This design was run with a modified .lib file in place of the original IHP SG13G2 PDK's. Gate delays, capacitances and power were changed (see the excerpt below), so these are not the results of the original IHP SG13G2. The PDK's .lef, .gds and wire RC files are unchanged.

`src/rtl/l2recv_if.sv`:
```
// Bus-side and L2-side signal bundle of the L2 bus receiver.
// The slave view is the receiver; the master view drives the bus and the L2 ready inputs.
interface l2recv_if;
    // Handshake rule for both fill and snp: the producer raises valid and holds
    // every payload bit stable until a cycle with valid && ready, which is the transfer.
    logic         bus_valid;
    logic         bus_nack;
    logic [2:0]   bus_cmd;
    logic [4:0]   bus_tag;
    logic [29:0]  bus_addr;
    logic [63:0]  bus_data;

    logic         l2recv_l2_fill_valid;
    logic [25:0]  l2recv_l2_fill_addr;
    logic [511:0] l2recv_l2_fill_data;
    logic         l2_l2recv_fill_ready;

    logic         l2recv_l2_snp_valid;
    logic [2:0]   l2recv_l2_snp_cmd;
    logic [25:0]  l2recv_l2_snp_addr;
    logic         l2_l2recv_snp_ready;

    logic         l2recv_bus_nack;
    logic         l2recv_err;
    logic [1:0]   dbg_state;

    modport slave (
        input  bus_valid, bus_nack, bus_cmd, bus_tag, bus_addr, bus_data,
        input  l2_l2recv_fill_ready, l2_l2recv_snp_ready,
        output l2recv_l2_fill_valid, l2recv_l2_fill_addr, l2recv_l2_fill_data,
        output l2recv_l2_snp_valid, l2recv_l2_snp_cmd, l2recv_l2_snp_addr,
        output l2recv_bus_nack, l2recv_err, dbg_state
    );

    modport master (
        output bus_valid, bus_nack, bus_cmd, bus_tag, bus_addr, bus_data,
        output l2_l2recv_fill_ready, l2_l2recv_snp_ready,
        input  l2recv_l2_fill_valid, l2recv_l2_fill_addr, l2recv_l2_fill_data,
        input  l2recv_l2_snp_valid, l2recv_l2_snp_cmd, l2recv_l2_snp_addr,
        input  l2recv_bus_nack, l2recv_err, dbg_state
    );
endinterface

```
`src/rtl/l2recv.sv`:
```
// L2 bus receiver: captures critical-word-first DATA responses for TAG into a
// single-entry line buffer and forwards foreign snoops through a NACK window.
module l2recv #(
    parameter logic [4:0] TAG = 5'd0
) (
    input logic     clk,
    input logic     rst,
    l2recv_if.slave bif
);
    typedef enum logic [1:0] {
        IDLE     = 2'd0,
        FILL     = 2'd1,
        SKIP     = 2'd2,
        SNP_HOLD = 2'd3
    } state_t;

    localparam logic [2:0] CMD_READ = 3'd0;
    localparam logic [2:0] CMD_RDX  = 3'd1;
    localparam logic [2:0] CMD_UPGR = 3'd2;
    localparam logic [2:0] CMD_WB   = 3'd3;
    localparam logic [2:0] CMD_DATA = 3'd4;

    state_t       state_q, state_d;
    logic [2:0]   beat_q, beat_d;
    logic [2:0]   start_q, start_d;

    logic         fill_valid_q, fill_valid_d;
    logic [25:0]  fill_addr_q, fill_addr_d;
    logic [511:0] fill_data_q, fill_data_d;

    logic         stg_wb_q, stg_wb_d;
    logic [2:0]   stg_cmd_q, stg_cmd_d;
    logic [25:0]  stg_addr_q, stg_addr_d;

    logic         snp_valid_q, snp_valid_d;
    logic [2:0]   snp_cmd_q, snp_cmd_d;
    logic [25:0]  snp_addr_q, snp_addr_d;

    logic         nack_q, nack_d;
    logic         err_q, err_d;

    logic         header;
    logic [2:0]   widx;
    logic [8:0]   wbase;
    logic         unused_addr_bit;

    assign unused_addr_bit = bif.bus_addr[0];

    always_comb begin
        state_d      = state_q;
        beat_d       = beat_q;
        start_d      = start_q;
        fill_valid_d = fill_valid_q;
        fill_addr_d  = fill_addr_q;
        fill_data_d  = fill_data_q;
        stg_wb_d     = stg_wb_q;
        stg_cmd_d    = stg_cmd_q;
        stg_addr_d   = stg_addr_q;
        snp_valid_d  = snp_valid_q;
        snp_cmd_d    = snp_cmd_q;
        snp_addr_d   = snp_addr_q;
        nack_d       = 1'b0;
        err_d        = err_q;
        widx         = start_q + beat_q;
        wbase        = {widx, 6'd0};

        if (fill_valid_q && bif.l2_l2recv_fill_ready) begin
            fill_valid_d = 1'b0;
        end
        if (snp_valid_q && bif.l2_l2recv_snp_ready) begin
            snp_valid_d = 1'b0;
        end

        // A staged WB owns the following valid cycles as data, so it never sees a header there.
        header = bif.bus_valid &&
                 ((state_q == IDLE) || ((state_q == SNP_HOLD) && !stg_wb_q));

        case (state_q)
            FILL: begin
                if (bif.bus_valid) begin
                    fill_data_d[wbase +: 64] = bif.bus_data;
                    beat_d = beat_q + 3'd1;
                    if (beat_q == 3'd7) begin
                        fill_valid_d = 1'b1;
                        state_d      = IDLE;
                        beat_d       = 3'd0;
                    end
                end
            end
            SKIP: begin
                if (bif.bus_valid) begin
                    beat_d = beat_q + 3'd1;
                    if (beat_q == 3'd7) begin
                        state_d = IDLE;
                        beat_d  = 3'd0;
                    end
                end
            end
            SNP_HOLD: begin
                // nack_q set means the output register was occupied at header time.
                if (!bif.bus_nack && !nack_q) begin
                    snp_valid_d = 1'b1;
                    snp_cmd_d   = stg_cmd_q;
                    snp_addr_d  = stg_addr_q;
                end
                state_d = IDLE;
                if (stg_wb_q) begin
                    state_d = SKIP;
                    beat_d  = bif.bus_valid ? 3'd1 : 3'd0;
                end
            end
            default: ;
        endcase

        if (header) begin
            case (bif.bus_cmd)
                CMD_DATA: begin
                    beat_d = 3'd0;
                    if ((bif.bus_tag == TAG) && !fill_valid_q) begin
                        state_d     = FILL;
                        fill_addr_d = bif.bus_addr[29:4];
                        start_d     = bif.bus_addr[3:1];
                    end else begin
                        if (bif.bus_tag == TAG) begin
                            err_d = 1'b1;
                        end
                        state_d = SKIP;
                    end
                end
                CMD_READ, CMD_RDX, CMD_UPGR, CMD_WB: begin
                    if (bif.bus_tag != TAG) begin
                        stg_wb_d   = (bif.bus_cmd == CMD_WB);
                        stg_cmd_d  = bif.bus_cmd;
                        stg_addr_d = bif.bus_addr[29:4];
                        state_d    = SNP_HOLD;
                        // snp_valid_d already folds in this cycle's accept and any load.
                        nack_d     = snp_valid_d;
                    end else if (bif.bus_cmd == CMD_WB) begin
                        state_d = SKIP;
                        beat_d  = 3'd0;
                    end
                end
                default: begin
                    err_d = 1'b1;
                end
            endcase
        end
    end

    always_ff @(posedge clk or posedge rst) begin
        if (rst) begin
            state_q      <= IDLE;
            beat_q       <= 3'd0;
            start_q      <= 3'd0;
            fill_valid_q <= 1'b0;
            fill_addr_q  <= 26'd0;
            fill_data_q  <= 512'd0;
            stg_wb_q     <= 1'b0;
            stg_cmd_q    <= 3'd0;
            stg_addr_q   <= 26'd0;
            snp_valid_q  <= 1'b0;
            snp_cmd_q    <= 3'd0;
            snp_addr_q   <= 26'd0;
            nack_q       <= 1'b0;
            err_q        <= 1'b0;
        end else begin
            state_q      <= state_d;
            beat_q       <= beat_d;
            start_q      <= start_d;
            fill_valid_q <= fill_valid_d;
            fill_addr_q  <= fill_addr_d;
            fill_data_q  <= fill_data_d;
            stg_wb_q     <= stg_wb_d;
            stg_cmd_q    <= stg_cmd_d;
            stg_addr_q   <= stg_addr_d;
            snp_valid_q  <= snp_valid_d;
            snp_cmd_q    <= snp_cmd_d;
            snp_addr_q   <= snp_addr_d;
            nack_q       <= nack_d;
            err_q        <= err_d;
        end
    end

    assign bif.l2recv_l2_fill_valid = fill_valid_q;
    assign bif.l2recv_l2_fill_addr  = fill_addr_q;
    assign bif.l2recv_l2_fill_data  = fill_data_q;
    assign bif.l2recv_l2_snp_valid  = snp_valid_q;
    assign bif.l2recv_l2_snp_cmd    = snp_cmd_q;
    assign bif.l2recv_l2_snp_addr   = snp_addr_q;
    assign bif.l2recv_bus_nack      = nack_q;
    assign bif.l2recv_err           = err_q;
    assign bif.dbg_state            = state_q;
endmodule
```
`src/flat_wrapper.sv`:
```
// flat-port wrapper written by rule: the top's interface ports become plain ports
module l2recv_flat 
#(
    parameter logic [4:0] TAG = 5'd0
)
  (clk, rst, bif_bus_valid, bif_bus_nack, bif_bus_cmd, bif_bus_tag, bif_bus_addr, bif_bus_data, bif_l2_l2recv_fill_ready, bif_l2_l2recv_snp_ready, bif_l2recv_l2_fill_valid, bif_l2recv_l2_fill_addr, bif_l2recv_l2_fill_data, bif_l2recv_l2_snp_valid, bif_l2recv_l2_snp_cmd, bif_l2recv_l2_snp_addr, bif_l2recv_bus_nack, bif_l2recv_err, bif_dbg_state);
  l2recv_if bif_i ();
  input logic clk;
  input logic rst;
  input wire logic [$bits(bif_i.bus_valid)-1:0] bif_bus_valid;
  input wire logic [$bits(bif_i.bus_nack)-1:0] bif_bus_nack;
  input wire logic [$bits(bif_i.bus_cmd)-1:0] bif_bus_cmd;
  input wire logic [$bits(bif_i.bus_tag)-1:0] bif_bus_tag;
  input wire logic [$bits(bif_i.bus_addr)-1:0] bif_bus_addr;
  input wire logic [$bits(bif_i.bus_data)-1:0] bif_bus_data;
  input wire logic [$bits(bif_i.l2_l2recv_fill_ready)-1:0] bif_l2_l2recv_fill_ready;
  input wire logic [$bits(bif_i.l2_l2recv_snp_ready)-1:0] bif_l2_l2recv_snp_ready;
  output wire logic [$bits(bif_i.l2recv_l2_fill_valid)-1:0] bif_l2recv_l2_fill_valid;
  output wire logic [$bits(bif_i.l2recv_l2_fill_addr)-1:0] bif_l2recv_l2_fill_addr;
  output wire logic [$bits(bif_i.l2recv_l2_fill_data)-1:0] bif_l2recv_l2_fill_data;
  output wire logic [$bits(bif_i.l2recv_l2_snp_valid)-1:0] bif_l2recv_l2_snp_valid;
  output wire logic [$bits(bif_i.l2recv_l2_snp_cmd)-1:0] bif_l2recv_l2_snp_cmd;
  output wire logic [$bits(bif_i.l2recv_l2_snp_addr)-1:0] bif_l2recv_l2_snp_addr;
  output wire logic [$bits(bif_i.l2recv_bus_nack)-1:0] bif_l2recv_bus_nack;
  output wire logic [$bits(bif_i.l2recv_err)-1:0] bif_l2recv_err;
  output wire logic [$bits(bif_i.dbg_state)-1:0] bif_dbg_state;
  assign bif_i.bus_valid = bif_bus_valid;
  assign bif_i.bus_nack = bif_bus_nack;
  assign bif_i.bus_cmd = bif_bus_cmd;
  assign bif_i.bus_tag = bif_bus_tag;
  assign bif_i.bus_addr = bif_bus_addr;
  assign bif_i.bus_data = bif_bus_data;
  assign bif_i.l2_l2recv_fill_ready = bif_l2_l2recv_fill_ready;
  assign bif_i.l2_l2recv_snp_ready = bif_l2_l2recv_snp_ready;
  assign bif_l2recv_l2_fill_valid = bif_i.l2recv_l2_fill_valid;
  assign bif_l2recv_l2_fill_addr = bif_i.l2recv_l2_fill_addr;
  assign bif_l2recv_l2_fill_data = bif_i.l2recv_l2_fill_data;
  assign bif_l2recv_l2_snp_valid = bif_i.l2recv_l2_snp_valid;
  assign bif_l2recv_l2_snp_cmd = bif_i.l2recv_l2_snp_cmd;
  assign bif_l2recv_l2_snp_addr = bif_i.l2recv_l2_snp_addr;
  assign bif_l2recv_bus_nack = bif_i.l2recv_bus_nack;
  assign bif_l2recv_err = bif_i.l2recv_err;
  assign bif_dbg_state = bif_i.dbg_state;
  l2recv #(.TAG(TAG)) u_core (.clk(clk), .rst(rst), .bif(bif_i));
endmodule
```
`config.mk`:
```
export PLATFORM = ihp-sg13g2
export DESIGN_NAME = l2recv_flat
export DESIGN_NICKNAME = d
export VERILOG_FILES = /design/src/rtl/l2recv_if.sv /design/src/rtl/l2recv.sv /design/src/flat_wrapper.sv
export SDC_FILE = /design/constraint.sdc
export NUM_CORES = 1
export LEC_CHECK = 0
export ABC_AREA = 1
export BUFFER_PORTS_ARGS = -buffer_cell sg13g2_buf_2
export CAP_MARGIN = 30
export CORE_UTILIZATION = 30
export DETAILED_ROUTE_END_ITERATION = 8
export LIB_FILES = /design/modified/sg13g2_stdcell_typ_1p20V_25C.lib
export PLACE_DENSITY = 0.57
export SLEW_MARGIN = 20
export SYNTH_ARGS = -nofsm -noshare
export SYNTH_HDL_FRONTEND = slang
export SYNTH_SLANG_ARGS = --single-unit
```
`constraint.sdc`:
```
create_clock -name clk -period 37 [get_ports clk]
set_input_delay 7.4 -clock clk [delete_from_list [all_inputs] [get_ports clk]]
set_output_delay 7.4 -clock clk [all_outputs]
set_load 0.005 [all_outputs]
```
`ihp-sg13g2_excerpts/config.mk`:
```
# From ihp-sg13g2/config.mk (excerpt)
# The design's config.mk overrides what is set with ?=.
export DONT_USE_CELLS += \
sg13g2_lgcp_1 \
sg13g2_sighold \
sg13g2_slgcp_1 \
sg13g2_dfrbp_2
export IO_PLACER_V ?= Metal2
export IO_PLACER_H ?= Metal3
export MIN_ROUTING_LAYER    ?= Metal2
export MAX_ROUTING_LAYER    ?= Metal5
```
`ihp-sg13g2_excerpts/tech.lef`:
```
# From ihp-sg13g2/lef/sg13g2_tech.lef (excerpt)
LAYER Metal1
  TYPE ROUTING ;
  DIRECTION HORIZONTAL ;
  PITCH 0.42 ;
  WIDTH 0.16 ;
END Metal1
LAYER Metal2
  TYPE ROUTING ;
  DIRECTION VERTICAL ;
  PITCH 0.48 ;
  WIDTH 0.20 ;
END Metal2
LAYER Metal3
  TYPE ROUTING ;
  DIRECTION HORIZONTAL ;
  PITCH 0.42 ;
  WIDTH 0.20 ;
END Metal3
LAYER Metal4
  TYPE ROUTING ;
  DIRECTION VERTICAL ;
  PITCH 0.48 ;
  WIDTH 0.20 ;
END Metal4
LAYER Metal5
  TYPE ROUTING ;
  DIRECTION HORIZONTAL ;
  PITCH 0.42 ;
  WIDTH 0.20 ;
END Metal5
# From ihp-sg13g2/lef/sg13g2_stdcell.lef (excerpt)
SITE CoreSite
  CLASS CORE ;
  SIZE 0.48 BY 3.78 ;
END CoreSite
```
`ihp-sg13g2_excerpts/setRC.tcl`:
```
# From ihp-sg13g2/setRC.tcl (excerpt)
# Resistance in kohm and capacitance in pF, per um of wire. Final timing uses extracted values instead.
set_layer_rc -layer Metal2 -resistance 2.53519E-03 -capacitance 1.69121E-04
set_layer_rc -layer Metal3 -resistance 1.54329E-03 -capacitance 1.82832E-04
set_layer_rc -layer Metal4 -resistance 6.31424E-04 -capacitance 1.66454E-04
set_layer_rc -layer Metal5 -resistance 6.84051E-04 -capacitance 8.57431E-05
set_wire_rc -signal -resistance 2.07259E-03 -capacitance 1.73072E-04
set_wire_rc -clock -resistance 2.48603E-03 -capacitance 1.44812E-04
```
`ihp-sg13g2_excerpts/modified/cells.lib`:
```
/* Modified .lib (not the original IHP SG13G2 values) */
/* An excerpt, not the whole library; the values are the modified ones that the flow read. Cells:
   for some kinds of gate, the type with the most instances after synthesis (run 1). It also covers
   part of the worst setup path after layout (run 1). Delay tables are given for some arcs of that
   path, cut to the rows and columns near its slews and loads. The other tables are samples, cut to
   their first index points. Everything else is left out. */
/* /design/modified/sg13g2_stdcell_typ_1p20V_25C.lib (modified) */
library (sg13g2_stdcell_typ_1p20V_25C) {
  delay_model : table_lookup;
  capacitive_load_unit (1,pf);
  leakage_power_unit : "1pW";
  time_unit : "1ns";
  voltage_unit : "1V";
  input_threshold_pct_fall : 50;
  input_threshold_pct_rise : 50;
  nom_voltage : 1.2;
  output_threshold_pct_fall : 50;
  output_threshold_pct_rise : 50;
  slew_lower_threshold_pct_fall : 20;
  slew_lower_threshold_pct_rise : 20;
  slew_upper_threshold_pct_fall : 80;
  slew_upper_threshold_pct_rise : 80;
  power_lut_template (POWER_7x7ds1) {
    variable_1 : input_transition_time;
    variable_2 : total_output_net_capacitance;
  }
  lu_table_template (TIMING_DELAY_7x7ds1) {
    variable_1 : input_net_transition;
    variable_2 : total_output_net_capacitance;
  }
  power_lut_template (passive_POWER_7x1ds1) {
    variable_1 : input_transition_time;
  }
  cell (sg13g2_a21o_1) {
    area : 12.7008;
    cell_leakage_power : 101.309;
    pin (X) {
      direction : "output";
      function : "((A1*A2)+B1)";
      timing () {
        related_pin : "A1";
        timing_sense : positive_unate;
        timing_type : combinational;
        cell_rise (TIMING_DELAY_7x7ds1) {
          index_1 ("0.0186, 0.0966");
          index_2 ("0.001, 0.0234");
          values ( \
            "0.133268, 0.249909", \
            "0.192461, 0.309307" \
          );
        }
      }
    }
    pin (A1) {
      direction : "input";
      capacitance : 0.00285346;
    }
    pin (A2) {
      direction : "input";
      capacitance : 0.00294771;
    }
    pin (B1) {
      direction : "input";
      capacitance : 0.00276321;
    }
  }
  cell (sg13g2_and2_1) {
    area : 9.072;
    cell_leakage_power : 61.9245;
    pin (X) {
      direction : "output";
      function : "(A*B)";
      timing () {
        related_pin : "A";
        timing_sense : positive_unate;
        timing_type : combinational;
        cell_rise (TIMING_DELAY_7x7ds1) {
          index_1 ("0.0186, 0.0966, 0.174");
          index_2 ("0.001, 0.0234, 0.039");
          values ( \
            "0.0676235, 0.137784, 0.182361", \
            "0.100457, 0.17161, 0.216109", \
            "0.122003, 0.193999, 0.238729" \
          );
        }
      }
    }
    pin (A) {
      direction : "input";
      capacitance : 0.00284767;
    }
    pin (B) {
      direction : "input";
      capacitance : 0.00284045;
    }
  }
  cell (sg13g2_buf_1) {
    area : 7.2576;
    cell_leakage_power : 98.1821;
    pin (X) {
      direction : "output";
      function : "A";
      timing () {
        related_pin : "A";
        timing_sense : positive_unate;
        timing_type : combinational;
        cell_rise (TIMING_DELAY_7x7ds1) {
          index_1 ("0.0186, 0.0966, 0.174, 0.3294");
          index_2 ("0.0234, 0.039, 0.0648, 0.108");
          values ( \
            "0.128, 0.176369, 0.256209, 0.389576", \
            "0.165643, 0.214091, 0.293806, 0.427377", \
            "0.189565, 0.237921, 0.31777, 0.451162", \
            "0.225001, 0.273266, 0.352755, 0.48599" \
          );
        }
      }
    }
    pin (A) {
      direction : "input";
      capacitance : 0.00230866;
    }
  }
  cell (sg13g2_buf_2) {
    area : 9.072;
    pin (X) {
      direction : "output";
      function : "A";
      timing () {
        related_pin : "A";
        timing_sense : positive_unate;
        timing_type : combinational;
        cell_rise (TIMING_DELAY_7x7ds1) {
          index_1 ("0.0186, 0.0966, 0.174");
          index_2 ("0.001, 0.0468, 0.078");
          values ( \
            "0.0622358, 0.140084, 0.188663", \
            "0.103794, 0.182843, 0.231368", \
            "0.130684, 0.211376, 0.259976" \
          );
        }
      }
    }
    pin (A) {
      direction : "input";
      capacitance : 0.00267165;
    }
  }
  cell (sg13g2_dfrbpq_1) {
    area : 48.9888;
    cell_leakage_power : 290.994;
    pin (Q) {
      direction : "output";
      function : "IQ";
      timing () {
        related_pin : "CLK";
        timing_sense : non_unate;
        timing_type : rising_edge;
        cell_rise (TIMING_DELAY_7x7ds1) {
          index_1 ("0.0186, 0.0966, 0.174");
          index_2 ("0.001, 0.0234");
          values ( \
            "0.24541, 0.347843", \
            "0.304396, 0.407732", \
            "0.344697, 0.447843" \
          );
        }
      }
    }
    pin (CLK) {
      direction : "input";
      capacitance : 0.00301895;
      internal_power () {
        rise_power (passive_POWER_7x1ds1) {
          index_1 ("0.0186, 0.0966");
          values ( \
            "0.0114887, 0.0110869" \
          );
        }
      }
    }
    pin (D) {
      direction : "input";
      capacitance : 0.00154739;
    }
    pin (RESET_B) {
      direction : "input";
      capacitance : 0.00554446;
    }
    ff (IQ,IQN) {
      clear : "RESET_B'";
      clocked_on : "CLK";
      next_state : "D";
    }
  }
  cell (sg13g2_inv_1) {
    area : 5.4432;
    cell_leakage_power : 37.8019;
    pin (Y) {
      direction : "output";
      function : "!(A)";
    }
    pin (A) {
      direction : "input";
      capacitance : 0.00332624;
    }
  }
  cell (sg13g2_inv_8) {
    area : 18.144;
    pin (Y) {
      direction : "output";
      function : "!(A)";
      timing () {
        related_pin : "A";
        timing_sense : negative_unate;
        timing_type : combinational;
        cell_rise (TIMING_DELAY_7x7ds1) {
          index_1 ("0.6408, 1.263");
          index_2 ("0.001, 0.1872, 0.312");
          values ( \
            "0.0795194, 0.436894, 0.567489", \
            "0.0901906, 0.584309, 0.771239" \
          );
        }
      }
    }
    pin (A) {
      direction : "input";
      capacitance : 0.0260428;
    }
  }
  cell (sg13g2_mux2_1) {
    area : 18.144;
    cell_leakage_power : 113.316;
    pin (X) {
      direction : "output";
      function : "(!S*A0)+(S*A1)";
      timing () {
        related_pin : "A0";
        timing_sense : positive_unate;
        timing_type : combinational;
        cell_rise (TIMING_DELAY_7x7ds1) {
          index_1 ("0.0186, 0.0966");
          index_2 ("0.001, 0.0234");
          values ( \
            "0.0785401, 0.148746", \
            "0.113845, 0.184382" \
          );
        }
      }
    }
    pin (A0) {
      direction : "input";
      capacitance : 0.00269713;
    }
    pin (A1) {
      direction : "input";
      capacitance : 0.00279807;
    }
    pin (S) {
      direction : "input";
      capacitance : 0.0048988;
    }
  }
  cell (sg13g2_nand2_1) {
    area : 7.2576;
    cell_leakage_power : 41.4353;
    pin (Y) {
      direction : "output";
      function : "!(A*B)";
      internal_power () {
        related_pin : "B";
        rise_power (POWER_7x7ds1) {
          index_1 ("0.0186, 0.0966");
          index_2 ("0.001, 0.0234");
          values ( \
            "0.0020716, 0.00222829", \
            "0.00190959, 0.00208372" \
          );
        }
      }
    }
    pin (A) {
      direction : "input";
      capacitance : 0.00297251;
    }
    pin (B) {
      direction : "input";
      capacitance : 0.00306746;
    }
  }
  cell (sg13g2_nand2_2) {
    area : 10.8864;
    pin (Y) {
      direction : "output";
      function : "!(A*B)";
      timing () {
        related_pin : "B";
        timing_sense : negative_unate;
        timing_type : combinational;
        cell_fall (TIMING_DELAY_7x7ds1) {
          index_1 ("0.0186, 0.0966");
          index_2 ("0.001, 0.0468");
          values ( \
            "0.036223, 0.14384", \
            "0.0619439, 0.183765" \
          );
        }
      }
    }
    pin (A) {
      direction : "input";
      capacitance : 0.00575937;
    }
    pin (B) {
      direction : "input";
      capacitance : 0.00588452;
    }
  }
  cell (sg13g2_nand2b_1) {
    area : 9.072;
    pin (Y) {
      direction : "output";
      function : "!(!A_N*B)";
      timing () {
        related_pin : "B";
        timing_sense : negative_unate;
        timing_type : combinational;
        cell_fall (TIMING_DELAY_7x7ds1) {
          index_1 ("0.0966, 0.174");
          index_2 ("0.001, 0.0234");
          values ( \
            "0.0660626, 0.181403", \
            "0.08146, 0.214737" \
          );
        }
      }
    }
    pin (A_N) {
      direction : "input";
      capacitance : 0.00230945;
    }
    pin (B) {
      direction : "input";
      capacitance : 0.00311613;
    }
  }
  cell (sg13g2_nor2_1) {
    area : 7.2576;
    cell_leakage_power : 53.9003;
    pin (Y) {
      direction : "output";
      function : "!(A+B)";
    }
    pin (A) {
      direction : "input";
      capacitance : 0.00273661;
    }
    pin (B) {
      direction : "input";
      capacitance : 0.00262715;
    }
  }
  cell (sg13g2_nor2_2) {
    area : 10.8864;
    pin (Y) {
      direction : "output";
      function : "!(A+B)";
      timing () {
        related_pin : "A";
        timing_sense : negative_unate;
        timing_type : combinational;
        cell_rise (TIMING_DELAY_7x7ds1) {
          index_1 ("0.0186, 0.0966, 0.174");
          index_2 ("0.0648, 0.108");
          values ( \
            "0.404971, 0.628406", \
            "0.462097, 0.686227", \
            "0.512251, 0.736964" \
          );
        }
      }
    }
    pin (A) {
      direction : "input";
      capacitance : 0.00522299;
    }
    pin (B) {
      direction : "input";
      capacitance : 0.00504389;
    }
  }
  cell (sg13g2_o21ai_1) {
    area : 9.072;
    cell_leakage_power : 64.5864;
    pin (Y) {
      direction : "output";
      function : "!((A1+A2)*B1)";
      timing () {
        related_pin : "A1";
        timing_sense : negative_unate;
        timing_type : combinational;
        cell_rise (TIMING_DELAY_7x7ds1) {
          index_1 ("0.0186, 0.0966");
          index_2 ("0.001, 0.0234, 0.039");
          values ( \
            "0.0875624, 0.292951, 0.433589", \
            "0.124906, 0.335402, 0.47641" \
          );
        }
      }
      internal_power () {
        related_pin : "B1";
        rise_power (POWER_7x7ds1) {
          index_1 ("0.0186, 0.0966");
          index_2 ("0.001, 0.0234, 0.039");
          values ( \
            "0.0012083, 0.00157471, 0.00156927", \
            "0.00109887, 0.00140631, 0.00143412" \
          );
        }
      }
    }
    pin (A1) {
      direction : "input";
      capacitance : 0.0034727;
    }
    pin (A2) {
      direction : "input";
      capacitance : 0.00344082;
    }
    pin (B1) {
      direction : "input";
      capacitance : 0.00330592;
    }
  }
  cell (sg13g2_xnor2_1) {
    area : 14.5152;
    cell_leakage_power : 109.07;
    pin (Y) {
      direction : "output";
      function : "!(A^B)";
      timing () {
        related_pin : "A";
        timing_sense : non_unate;
        timing_type : combinational;
        cell_rise (TIMING_DELAY_7x7ds1) {
          index_1 ("0.0186, 0.0966, 0.174");
          index_2 ("0.001, 0.0234");
          values ( \
            "0.0652753, 0.223698", \
            "0.0983254, 0.2623", \
            "0.118857, 0.29564" \
          );
        }
      }
    }
    pin (A) {
      direction : "input";
      capacitance : 0.004385;
    }
    pin (B) {
      direction : "input";
      capacitance : 0.00396888;
    }
  }
}
```
# results with the modified .lib
After elaboration in Yosys (flattened, before gate mapping)
Cells that the tools add are included.
- word-level logic and storage cells: 84
- bits of input ports: 108
- register bits: 609
- output and inout bits: 573
- equal/unequal tests: 10
- reductions and logical operators: 22
- add/subtract/negate cells: 3
- bitwise gates (word level): 1
- mux-type cells: 32
- shifts and indexed selects: 2
- operator list (cell ; count):
    $bwmux 512 ; 1
    $shift 64x11->512 const A ; 1
    $shiftx 64x11->512 ; 1
    $mux 3 ; 6
    $mux 2 ; 7
    $mux 1 ; 13
    $pmux 3 s2 ; 2
    $neg 9->11 ; 1
    $pmux 2 s2 ; 2
    $eq 3x2->1 const B ; 2
    $eq 3x3->1 const B ; 2
    $logic_and 1x1->1 ; 6
    $reduce_and 3->1 ; 2
    $logic_not 5->1 ; 1
    $reduce_bool 5->1 ; 1
    $eq 2x2->1 const B ; 2
    $logic_not 1->1 ; 4
    $reduce_and 2->1 ; 2
    $reduce_and 4->1 ; 1
    $reduce_or 4->1 ; 1
    $add 3x1->3 const B ; 1
    $add 3x3->3 ; 1
    $eq 3x1->1 const B ; 1
    $logic_not 3->1 ; 1
    8 further kinds ; 8

Logic depth before layout (Yosys ltp)
Gate-level depths: netlist (run 1).
- depth in word-level cells: 8
- mapped depth: 16
- mapped depth without buffers: 12

Least setup slack after synthesis (run 1)
OpenSTA, ideal clock, no wires.
- kind: input port to flip-flop
- from: input port bif_bus_valid
- to: register u_core.fill_data_q[105] (netlist: u_core.bif.l2recv_l2_fill_data[105])
- path slack: 28429 ps
- stages on the path: 10
- path buffers: 5
- required time: 36811 ps
- library setup time: 189 ps
- arrival time: 8381 ps
- path through: buf_1 > nand2_2 > nor2_1 > buf_2 > nand3_1 > buf_4 > buf_8 > buf_8 > nand2_1 > nand2_1
- cells in the longest elaborated chain, start to end: 1
- RTL lines (element ; RTL line ; RTL):
    start: declaration ; flat_wrapper.sv:10 ; input wire logic [$bits(bif_i.bus_valid)-1:0] bif_bus_valid;
    $reduce_and 2->1 (no source line) ; n/a ;
    end signal: assignment ; l2recv.sv:172 ; fill_data_q <= fill_data_d;
    end: declaration ; l2recv.sv:29 ; logic [511:0] fill_data_q, fill_data_d;
No other way between the ends.
A chain may end at the register's enable or synchronous reset.

Worst setup path in the final report (run 1)
- from: input port bif_bus_valid
- to: register u_core.fill_data_q[218] (netlist: u_core.bif.l2recv_l2_fill_data[218])
The elaborated chain is that of the path after synthesis.

The excerpt's cells in the synthesized netlist (run 1)
- cells by type (cell type ; count ; total area (µm²)):
    nand2_1 ; 930 ; 6749.6
    dfrbpq_1 ; 609 ; 29834.2
    o21ai_1 ; 300 ; 2721.6
    inv_1 ; 122 ; 664.1
    buf_1 ; 87 ; 631.4
    nand2_2 ; 84 ; 914.5
    buf_2 ; 36 ; 326.6
    mux2_1 ; 34 ; 616.9
    nand2b_1 ; 27 ; 244.9
    nor2_1 ; 5 ; 36.3
    xnor2_1 ; 3 ; 43.5
    inv_8 ; 2 ; 36.3
    nor2_2 ; 2 ; 21.8
    a21o_1 ; 1 ; 12.7
    and2_1 ; 1 ; 9.1
    other types (11) ; 260 ; 3469.1
    all cells ; 2503 ; 46332.5

Slew, load and delay along the final worst setup path (run 1)
Loads are pin plus wire capacitance. Wire resistance can move a delay away from a plain table lookup.
- kind: input port to flip-flop
- input arrival: 7.4000 ns
- arc by arc (cell type ; timing arc ; transitions ; input wire delay (ns) ; slew at the input (ns) ; output load (pF) ; cell delay (ns)):
    buf_2 ; A to X ; rise to rise ; 0.0002 ; 0.0005 ; 0.0261 ; 0.0949
    nand2_2 ; B to Y ; rise to fall ; 0.0003 ; 0.0688 ; 0.0208 ; 0.1030
    nor2_2 ; A to Y ; fall to rise ; 0.0004 ; 0.0893 ; 0.0721 ; 0.4931
    nand3_1 ; C to Y ; rise to fall ; 0.0006 ; 0.5517 ; 0.0792 ; 0.7682
    inv_8 ; A to Y ; fall to rise ; 0.0008 ; 0.7367 ; 0.0337 ; 0.1476
    buf_1 ; A to X ; rise to rise ; 0.0001 ; 0.1592 ; 0.0331 ; 0.2142
    buf_1 ; A to X ; rise to rise ; 0.0016 ; 0.1565 ; 0.0620 ; 0.3030
    buf_1 ; A to X ; rise to rise ; 0.0010 ; 0.2850 ; 0.0499 ; 0.2964
    buf_1 ; A to X ; rise to rise ; 0.0004 ; 0.2316 ; 0.0282 ; 0.2174
    nand2b_1 ; B to Y ; rise to fall ; 0.0003 ; 0.1353 ; 0.0041 ; 0.0907
    nand2_1 ; A to Y ; fall to rise ; 0.0000 ; 0.0532 ; 0.0022 ; 0.0387
- arrival time: 10.1728 ns
- required time: 37.2098 ns
- path slack: 27.0370 ns

# results with the modified .lib
==> results of run 1 <==
cell type report:
| type | count | area (um^2) | area share [%] |
|---|---|---|---|
| inverter | 131 | 758.4 | 1.348 |
| multi-input combinational | 1549 | 12910 | 22.94 |
| timing repair buffer | 975 | 8308 | 14.77 |
| clock inverter | 1 | 5.443 | 0.009675 |
| clock buffer | 98 | 4445 | 7.901 |
| sequential | 609 | 29830 | 53.03 |
per-stage QoR:
step | setup WS, ps | area, um^2
finish | 27040 | 56260
global route | 26820 | 56260
CTS | 26950 | 56260
detailed placement | 26490 | 51810
global placement | 26500 | 51810
floorplan | 10850 | 46330
sequential cells by signal, indices dropped and copies added, names as in the netlist:
| register | cells |
|---|---|
| u_core.bif.l2recv_l2_fill_data | 512 |
| u_core.bif.l2recv_l2_fill_addr | 26 |
| u_core.bif.l2recv_l2_snp_addr | 26 |
| u_core.stg_addr_q | 26 |
| u_core.beat_q | 3 |
| u_core.bif.l2recv_l2_snp_cmd | 3 |
| u_core.start_q | 3 |
| u_core.stg_cmd_q | 3 |
| u_core.bif.dbg_state | 2 |
| u_core.bif.l2recv_bus_nack | 1 |
| u_core.bif.l2recv_err | 1 |
| u_core.bif.l2recv_l2_fill_valid | 1 |
| u_core.bif.l2recv_l2_snp_valid | 1 |
| u_core.stg_wb_q | 1 |
worst paths after layout:
kind | slack [ps] | depth (start not counted) | end | startpoint
max | 27040 | 11 | u_core.bif.l2recv_l2_fill_data[218] | bif_bus_valid
min | 420 | 2 | u_core.bif.l2recv_l2_fill_data[367] | u_core.bif.l2recv_l2_fill_data[367]
max reg2reg | 33410 | 14 | u_core.bif.l2recv_l2_fill_data[33] | u_core.beat_q[0]
min reg2reg | 420 | 2 | u_core.bif.l2recv_l2_fill_data[367] | u_core.bif.l2recv_l2_fill_data[367]
max in group asynchronous | 27260 | 9 | u_core.bif.l2recv_l2_fill_data[296] | rst
min in group asynchronous | 7610 | 2 | u_core.bif.l2recv_l2_fill_data[200] | rst
Yosys cell counts, drive strengths merged (2+ instances only):
cell / number / share of area [%]
o21ai: 300 / 5.9
nor2: 7 / 0.13
dfrbpq: 609 / 64
nand2: 1014 / 17
xnor2: 3 / 0.094
nand2b: 27 / 0.53
nand3b: 14 / 0.38
inv: 131 / 1.6
nand4: 2 / 0.047
nand3: 142 / 2.8
xor2: 2 / 0.063
mux2: 34 / 1.3
buf: 214 / 6.1
power by group:
| group | total, W | internal, W | switching [W] |
|---|---|---|---|
| registers | 0.00132 | 0.00124 | 0.0000832 |
| clock network | 0.000504 | 0.000288 | 0.000213 |
| logic | 0.000398 | 0.000160 | 0.000238 |
critical path, cell delays in order:
cell	delay (ps)
buf_2	90
nand2_2	100
nor2_2	490
nand3_1	770
inv_8	150
buf_1	210
buf_1	300
buf_1	300
buf_1	220
nand2b_1	90
nand2_1	40
cells in the final DEF (no fill, tap or decap), types with 34 or more instances in the layout:
cell	synthesis	routed
nand2_1	930	930
dfrbpq_1	609	609
buf_2	36	679
o21ai_1	300	300
nand2_2	84	84
inv_1	122	123
nand3_1	142	142
mux2_1	34	34
buf_1	87	296
buf_16	5	98
logic make-up after synthesis:
family	count (synthesis)	synth area share [%]
and+or+nand+nor	1208	20.45
DFF	609	64.39
buffers and inverters	345	7.750
AOI/OAI and AO/OA	302	5.925
muxes	34	1.331
xor gates and xnor gates	5	0.1566
routing by layer:
| metal | vias up | wire length [um] |
|---|---|---|
| Metal1 | 10090 | - |
| Metal2 | 9375 | 64020 |
| Metal3 | 222 | 63540 |
| Metal4 | 2 | 2034 |
| Metal5 | - | 43 |
==> impl_metrics.toml, run 1 <==
[global_routing]
grt_max_degree = 17
grt.busiest_layer = "Metal2"
overflow = 0
use_metal4_pct = 0.2253
grt_pass1_vias = 20800
grt_pass1_wl_mm = 179.7
use_metal3_pct = 15.83
antenna_found_initial = 0
grt_use_total_pct = 8.910
grt_util_metal2_pct = 19.89

[sta]
drv_fanout = 1
tightest_slew_ps = 736.7
timing.fmax_ghz = 0.1004
rsz0062_at_grt = "false"
hold_viol = 0
slew_violations = 0
relSlewSlack_pct = 70.62
fin_crit_sh_pct = 26.93
whs_ps = 422.7
min_period_ps = 9963
fin_setup_tns_ps = 0
setup_viol = 0
clock_skew_ps = 28.39

[run]
maxCapViolCount = 0

[pwr]
peakVddDrop_mv = 1.300
power_w = 0.002222
power_leakage_nw = 3665
power.density_nw_per_um2 = 39.50

[detailed_routing]
vias = 19690
routedWlPerCell_um = 38.55
ant_nets = 0
drt-initial-drc-count = 981
drt_first_pass_iters = 5
drc = 0
viasPerCell = 5.854
wirelength_mm = 129.6

[clock_network]
clock_latency_ps = 400
clock-root-buffer = "buf_16"
clk_pin_slew_ps = 30
htree_levels = 4
cts_sinks = 609
post_cts_resize_count = 0
cts_buffers = 94
cts_tree = "built"
cts_buffer_depth = 3
ctsHoldBuffers = 0
cts_setup_buffers = 0

[synth]
synthCells = 2503
synth_area_um2 = 46330
ys_ff_latch = 609
synth.avg_cell_area_um2 = 18.51
syn_nets = 2611
yosysSeqAreaShare_pct = 64.39
yosysUniqueCellTypes = 26
ys_warn_count = 1
synthFlopType = "dfrbpq_1"

[hold_path]
hp-class = "flop to flop"

[floorplanning]
ioPinCount = 681
rows = 103
n_tap_cell = 0
die-height_um = 428.0
die_w_um = 428.0
coreArea_um2 = 152900
die_area_um2 = 183200
start_util_pct = 30.31

[placed_design]
portBuffers = 679
dp_cells = 3264
gp_congestion = 0.5982
hpwl_mm = 103.8

[worst_setup_path]
crit_path_end_kind = "flop"
criticalPathCategory = "input pin to flop"
critical_path_required_ps = 37210
startpoint_type = "input pin"
path_max_fanout = 8
cp.arrival_ps = 10170

[finish]
drive_gt1_share_pct = 25.93
nNetsFinal = 3468
fin_util_pct = 36.80
fillCellCount = 9662
n_antenna_cell = 0
stdcell_count = 3363
area_delta_synth_final_pct = 21.42

[status]
outcome = "finished with violations"
violations = "fanout limit"
(Power assumes the default switching activity.)
==> run 2, diff against run 1 <==
==> constraint.sdc (replaced) <==
create_clock -name clk -period 10.07 [get_ports clk]
set_input_delay 2.014 -clock clk [delete_from_list [all_inputs] [get_ports clk]]
set_output_delay 2.014 -clock clk [all_outputs]
set_load 0.005 [all_outputs]
# results with the modified .lib
==> run 2 against run 1 <==
The flow still finishes with violations (fanout limit); count of clock-buffer cells in the layout did not move; register-to-register slack got worse by 27000 ps; die area unchanged; via count is 0.78% lower; final cell count decreased by 0.12%; critical path depth is 1 higher; core utilization hardly changed; design area is essentially flat; sequential share of layout area barely moved; total power rose to 3.7 times the previous value; clock skew increased by 8.8 ps; worst hold slack got worse by 2.3 ps; critical path type unchanged; critical endpoint is now u_core.bif.l2recv_l2_fill_data[193]; highest routed layer unchanged.
==> impl_metrics.toml, run 2 (synthesized netlist as in run 1, its figures left out) <==
[sta]
whs_ps = 420.4
relSlewSlack_pct = 78.12
rsz0062_at_grt = "false"
timing.fmax_ghz = 0.2289
worst_slack_ps = 5702
tightest_slew_ps = 548.6
setup_viol = 0
hold_viol = 0
fin_setup_tns_ps = 0
fin_crit_sh_pct = 43.38
drv_fanout = 1
clock_skew_ps = 37.23
slew_violations = 0
min_period_ps = 4368

[worst_setup_path]
crit_path_end_kind = "flop"
startpoint_type = "input pin"
rrSetupSlack_ps = 6510
critPathBufInv = 7
r2r_cells = 13
slowest_stage = "nand3_1"
criticalPathCategory = "input pin to flop"
slowest_delay_ps = 430
reg2reg_to = "u_core.bif.l2recv_l2_fill_data[193]"
cp_common_cell = "buf_1"
cp.arrival_ps = 4550
r2r-start = "u_core.beat_q[0]"
path_delay_family = "buffers and inverters"
crit_chain = "buf_2 > nand2_2 > nor2_2 > nand3_1 > buf_1 > inv_8 > buf_1 > buf_1 > buf_1 > buf_1 > nand2_1 > nand2_1"
critical_path_required_ps = 10250
path_max_fanout = 8

[pwr]
peakVddDrop_mv = 4.828
power_leakage_nw = 3668
power_w = 0.008141
power.density_nw_per_um2 = 144.8

[global_routing]
antenna_found_initial = 0
use_metal4_pct = 0.02048
grt_use_total_pct = 8.771
overflow = 0
grt.busiest_layer = "Metal2"
grt_pass1_wl_mm = 177.6
grt_util_metal2_pct = 19.80
use_metal3_pct = 15.57
grt_max_degree = 17
grt_pass1_vias = 20530

[placed_design]
portBuffers = 679
place_ws_ps = 5209
gp_congestion = 0.5981
hpwl_mm = 103.6

[floorplanning]
rows = 103
ioPinCount = 681
coreArea_um2 = 152900
die-height_um = 428.0
die_area_um2 = 183200
n_tap_cell = 0
start_util_pct = 30.31
die_w_um = 428.0

[clock_network]
htree_levels = 4
cts_buffer_depth = 3
clk_pin_slew_ps = 30
ctsHoldBuffers = 0
cts_buffers = 94
cts_tree = "built"
post_cts_resize_count = 0
clock_latency_ps = 400
clock-root-buffer = "buf_16"
cts_setup_buffers = 0
cts_sinks = 609

[status]
outcome = "finished with violations"
violations = "fanout limit"

[detailed_routing]
metal3_length_mm = 62.47
ant_nets = 0
drt_first_pass_iters = 5
metal2_length_mm = 63.52
vias = 19530
viasPerCell = 5.815
wirelength_mm = 127.8
routedWlPerCell_um = 38.04
drc = 0
wl_metal4_mm = 1.689
drt-initial-drc-count = 974

[finish]
drive_gt1_share_pct = 25.99
largest_reg_flops = 512
layout_common_cells = "nand2_1, buf_2, dfrbpq_1, o21ai_1, buf_1"
n_antenna_cell = 0
final_common_cell = "nand2_1"
nNetsFinal = 3464
area_delta_synth_final_pct = 21.37
fillCellCount = 9669

[run]
maxCapViolCount = 0

[hold_path]
hp-class = "flop to flop"
hold_depth = 2
min_from = "u_core.stg_cmd_q[2]"
worstHoldEndpoint = "u_core.stg_cmd_q[2]"
-- run 2: cell count changes in the layout (fill, tap and decap cells not counted) --
cell	change
buf_1	-4
inv_1	-1
inv_4	+1
-- run 2: per-stage QoR --
| step | instances | utilization (%) | area, um^2 |
|---|---|---|---|
| 2_1_floorplan | 2503 | - | 46340 |
| 3_3_place_gp | 3260 | 33.87 | 51780 |
| 3_5_place_dp | 3260 | 33.87 | 51780 |
| 4_1_cts | 3359 | 36.79 | 56240 |
| 5_1_grt | 3359 | 36.79 | 56240 |
| 6_report | 3359 | 36.79 | 56240 |
-- run 2: worst max path at each step --
stage               cells past startpoint  slack, ps                                   to           from
floorplan                               1       3050                     u_core.beat_q[0]            rst
global placement                       12       5330  u_core.bif.l2recv_l2_fill_data[199]  bif_bus_valid
detailed placement                     12       5210  u_core.bif.l2recv_l2_fill_data[192]  bif_bus_valid
CTS                                    12       5730  u_core.bif.l2recv_l2_fill_data[193]  bif_bus_valid
global route                           12       5460  u_core.bif.l2recv_l2_fill_data[193]  bif_bus_valid
finish                                 12       5700  u_core.bif.l2recv_l2_fill_data[193]  bif_bus_valid
-- run 2: layer usage --
layer | part of all wire, % | vias up
Metal2 | 50 | 9240
Metal1 | - | 10080
Metal3 | 49 | 206
Metal4 | 1.3 | 6
Metal5 | 0.089 | -
-- run 2: layout make-up --
| class | count | area [um^2] | area share [%] |
|---|---|---|---|
| inverter | 131 | 763.9 | 1.358 |
| timing repair buffer | 971 | 8279 | 14.72 |
| multi-input combinational | 1549 | 12910 | 22.95 |
| sequential | 609 | 29830 | 53.05 |
| clock buffer | 98 | 4445 | 7.905 |
| clock inverter | 1 | 5.443 | 0.009679 |
-- run 2: worst min-delay path: stages (launching register included) --
cell and delay, ps:
dfrbpq_1 280, nand2_1 50, inv_1 40
-- run 2: power by group --
group	switching [W]	internal (W)	total (W)
logic	0.000870	0.000585	0.00146
registers	0.000306	0.00455	0.00485
clock network	0.000772	0.00106	0.00183
==> run 3, diff against run 2 <==
--- a/config.mk
+++ b/config.mk
@@ -5,13 +5,13 @@
 export SDC_FILE = /design/constraint.sdc
 export NUM_CORES = 1
 export LEC_CHECK = 0
-export ABC_AREA = 1
+export ABC_AREA = 0
 export BUFFER_PORTS_ARGS = -buffer_cell sg13g2_buf_2
 export CAP_MARGIN = 30
 export CORE_UTILIZATION = 30
 export DETAILED_ROUTE_END_ITERATION = 8
 export LIB_FILES = /design/modified/sg13g2_stdcell_typ_1p20V_25C.lib
-export PLACE_DENSITY = 0.57
+export PLACE_DENSITY = 0.6
 export SLEW_MARGIN = 20
 export SYNTH_ARGS = -nofsm -noshare
 export SYNTH_HDL_FRONTEND = slang
==> constraint.sdc (replaced) <==
create_clock -name clk -period 3.7 [get_ports clk]
set_input_delay 0.74 -clock clk [delete_from_list [all_inputs] [get_ports clk]]
set_output_delay 0.74 -clock clk [all_outputs]
set_load 0.005 [all_outputs]
# results with the modified .lib
==> run 3 against run 2 <==
The flow still finishes with violations (fanout limit); worst setup slack got worse by 4900 ps; design area fell by 3.4%; sequential share of layout area rose by 1.9 points; clock skew fell by 29 ps; non-clock buffer count fell by 76; final cell count fell by 30%; critical path depth fell by 4; combinational power rose to 2.9 times the previous value; total power rose to 2.9 times the previous value; register-to-register slack got worse by 5700 ps; synthesized area fell by 4.5%; count of clock-buffer cells in the layout did not move.
==> impl_metrics.toml, run 3 <==
[status]
outcome = "finished with violations"
violations = "fanout limit"

[sta]
drv_fanout = 1
fin_setup_tns_ps = 0
setup_viol = 0
timing.fmax_ghz = 0.3407
relSlewSlack_pct = 72.50
slew_violations = 0
whs_ps = 419.1
rsz0062_at_grt = "false"
tightest_slew_ps = 689.6
clock_skew_ps = 7.963
hold_viol = 0
fin_crit_sh_pct = 79.33
min_period_ps = 2935

[synth]
synthCells = 1510
yosys-top-cells-count = "dfrbpq_1, mux2_1, buf_4"
ys_warn_count = 1
syn_nets = 1618
yosysSeqAreaShare_pct = 67.45
synth.avg_cell_area_um2 = 29.29
synth_area_leaders = "dfrbpq_1, mux2_1, buf_8"
synthMostInstantiatedCell = "dfrbpq_1"
synthFlopType = "dfrbpq_1"
synth_area_um2 = 44230
yosysTopAreaCell = "dfrbpq_1"
yosysTopAreaCellShare_pct = 67.45
ys_ff_latch = 609
yosysUniqueCellTypes = 31

[floorplanning]
ioPinCount = 681
die_w_um = 419.0
start_util_pct = 30.21
coreArea_um2 = 146400
die-height_um = 419.0
n_tap_cell = 0
rows = 101
die_area_um2 = 175500

[finish]
final_common_cell = "buf_2"
n_antenna_cell = 0
final_area_um2 = 54310
drive_gt1_share_pct = 34.61
layout_common_cells = "buf_2, dfrbpq_1, mux2_1, buf_1, buf_16"
multiInputGateArea_um2 = 12070
fin_util_pct = 37.09
area_delta_synth_final_pct = 22.80
largest_reg_flops = 512
nNetsFinal = 2460
seqCellArea_um2 = 29830
fillCellCount = 8652

[clock_network]
ctsHoldBuffers = 0
clk_pin_slew_ps = 30
cts_buffers = 94
clock_latency_ps = 380
cts_setup_buffers = 0
cts_sinks = 609
post_cts_resize_count = 0
htree_levels = 4
cts_tree = "built"
cts_buffer_depth = 3
clock-root-buffer = "buf_16"

[detailed_routing]
drt-initial-drc-count = 648
wl_metal4_mm = 1.639
highest_layer = "Metal5"
metal3_length_mm = 54.45
drc = 0
vias = 14830
viasPerCell = 6.296
ant_nets = 0
routedWlPerCell_um = 47.47
drt_first_pass_iters = 4
wirelength_mm = 111.8
metal2_length_mm = 55.71

[placed_design]
portBuffers = 679
gp_congestion = 0.6291
hpwl_mm = 89.24
dpl_cell_area_um2 = 49860

[pwr]
power_leakage_nw = 3568
power.density_nw_per_um2 = 428.7
peakVddDrop_mv = 5.374

[global_routing]
antenna_found_initial = 0
overflow = 0
grt_use_total_pct = 8.039
grt_max_degree = 17
grt_pass1_wl_mm = 155.9
grt_pass1_vias = 16510

[worst_setup_path]
criticalPathCategory = "flop to flop"
critical_path_required_ps = 3890
startpoint_type = "flop"
path_max_fanout = 8
crit_path_end_kind = "flop"
cp.arrival_ps = 3130

[hold_path]
hp-class = "flop to flop"

[run]
maxCapViolCount = 0
## run 3: cell types whose count changed in the layout (fill, tap and decap cells not counted), moves of 12 or more
cell and change:
nand2_2 -84, nand2_1 -916, inv_1 -104, nand3_1 -124, o21ai_1 -276, buf_1 -103
mux2_1 +549, a21oi_1 +12, buf_2 +17, nand2b_1 -22
## run 3: cell families (layout without fill, tap and decap cells)
family                    after synthesis  after routing  synth area share [%]
AOI/OAI and AO/OA                      45             45                0.9841
xor gates and xnor gates                6              6                0.1969
buffers and inverters                 167           1012                 5.263
DFF                                   609            609                 67.45
muxes                                 589            589                 24.19
and+or+nand+nor                        94             94                 1.916
## run 3: critical path, stage by stage, from the launching register on
cell      delay [ps]
dfrbpq_1         380
buf_1            230
nand3_1          270
nor2_2           200
a221oi_1         280
nor2_2           380
buf_1            390
buf_1            370
mux2_1           240
## run 3: per-layer routing
layer	global-route usage, %	vias to the layer above
Metal1	-	7441
Metal2	18.28	7225
Metal3	14.13	159
Metal4	0.07352	2
Metal5	0	-
## run 3: where the power goes
part / internal, W / switching [W]
sequential: 0.0131 / 0.00113
combinational: 0.00243 / 0.00173
clock: 0.00288 / 0.00204
## run 3: final cells by class
class	instances	share of cell area, %
sequential	609	54.93
multi-input combinational	734	22.22
clock inverter	1	0.01002
inverter	18	0.2038
timing repair buffer	895	14.45
clock buffer	98	8.185
## run 3: stage by stage
stage / setup WS [ps] / total power, W / std cells
finish: 764.6 / 0.02329 / 2355
global route: 290.3 / 0.02415 / 2355
CTS: 468.1 / 0.02343 / 2355
detailed placement: 178.5 / 0.01850 / 2256
global placement: 325.2 / 0.01842 / 2256
floorplan: 247.7 / 0.01590 / 1510
## run 3: path summary, 6_finish.rpt
path	startpoint	to	slack (ps)	depth (start not counted)
worst max-delay path	u_core.beat_q[0]	u_core.bif.l2recv_l2_fill_data[15]	760	8
worst min-delay path	u_core.stg_cmd_q[2]	u_core.stg_cmd_q[2]	420	1
worst max register to register	u_core.beat_q[0]	u_core.bif.l2recv_l2_fill_data[15]	760	8
worst min register to register	u_core.stg_cmd_q[2]	u_core.stg_cmd_q[2]	420	1
max in group asynchronous	rst	u_core.bif.l2recv_l2_fill_data[87]	1810	6
min in group asynchronous	rst	u_core.bif.l2recv_l2_fill_data[189]	860	3
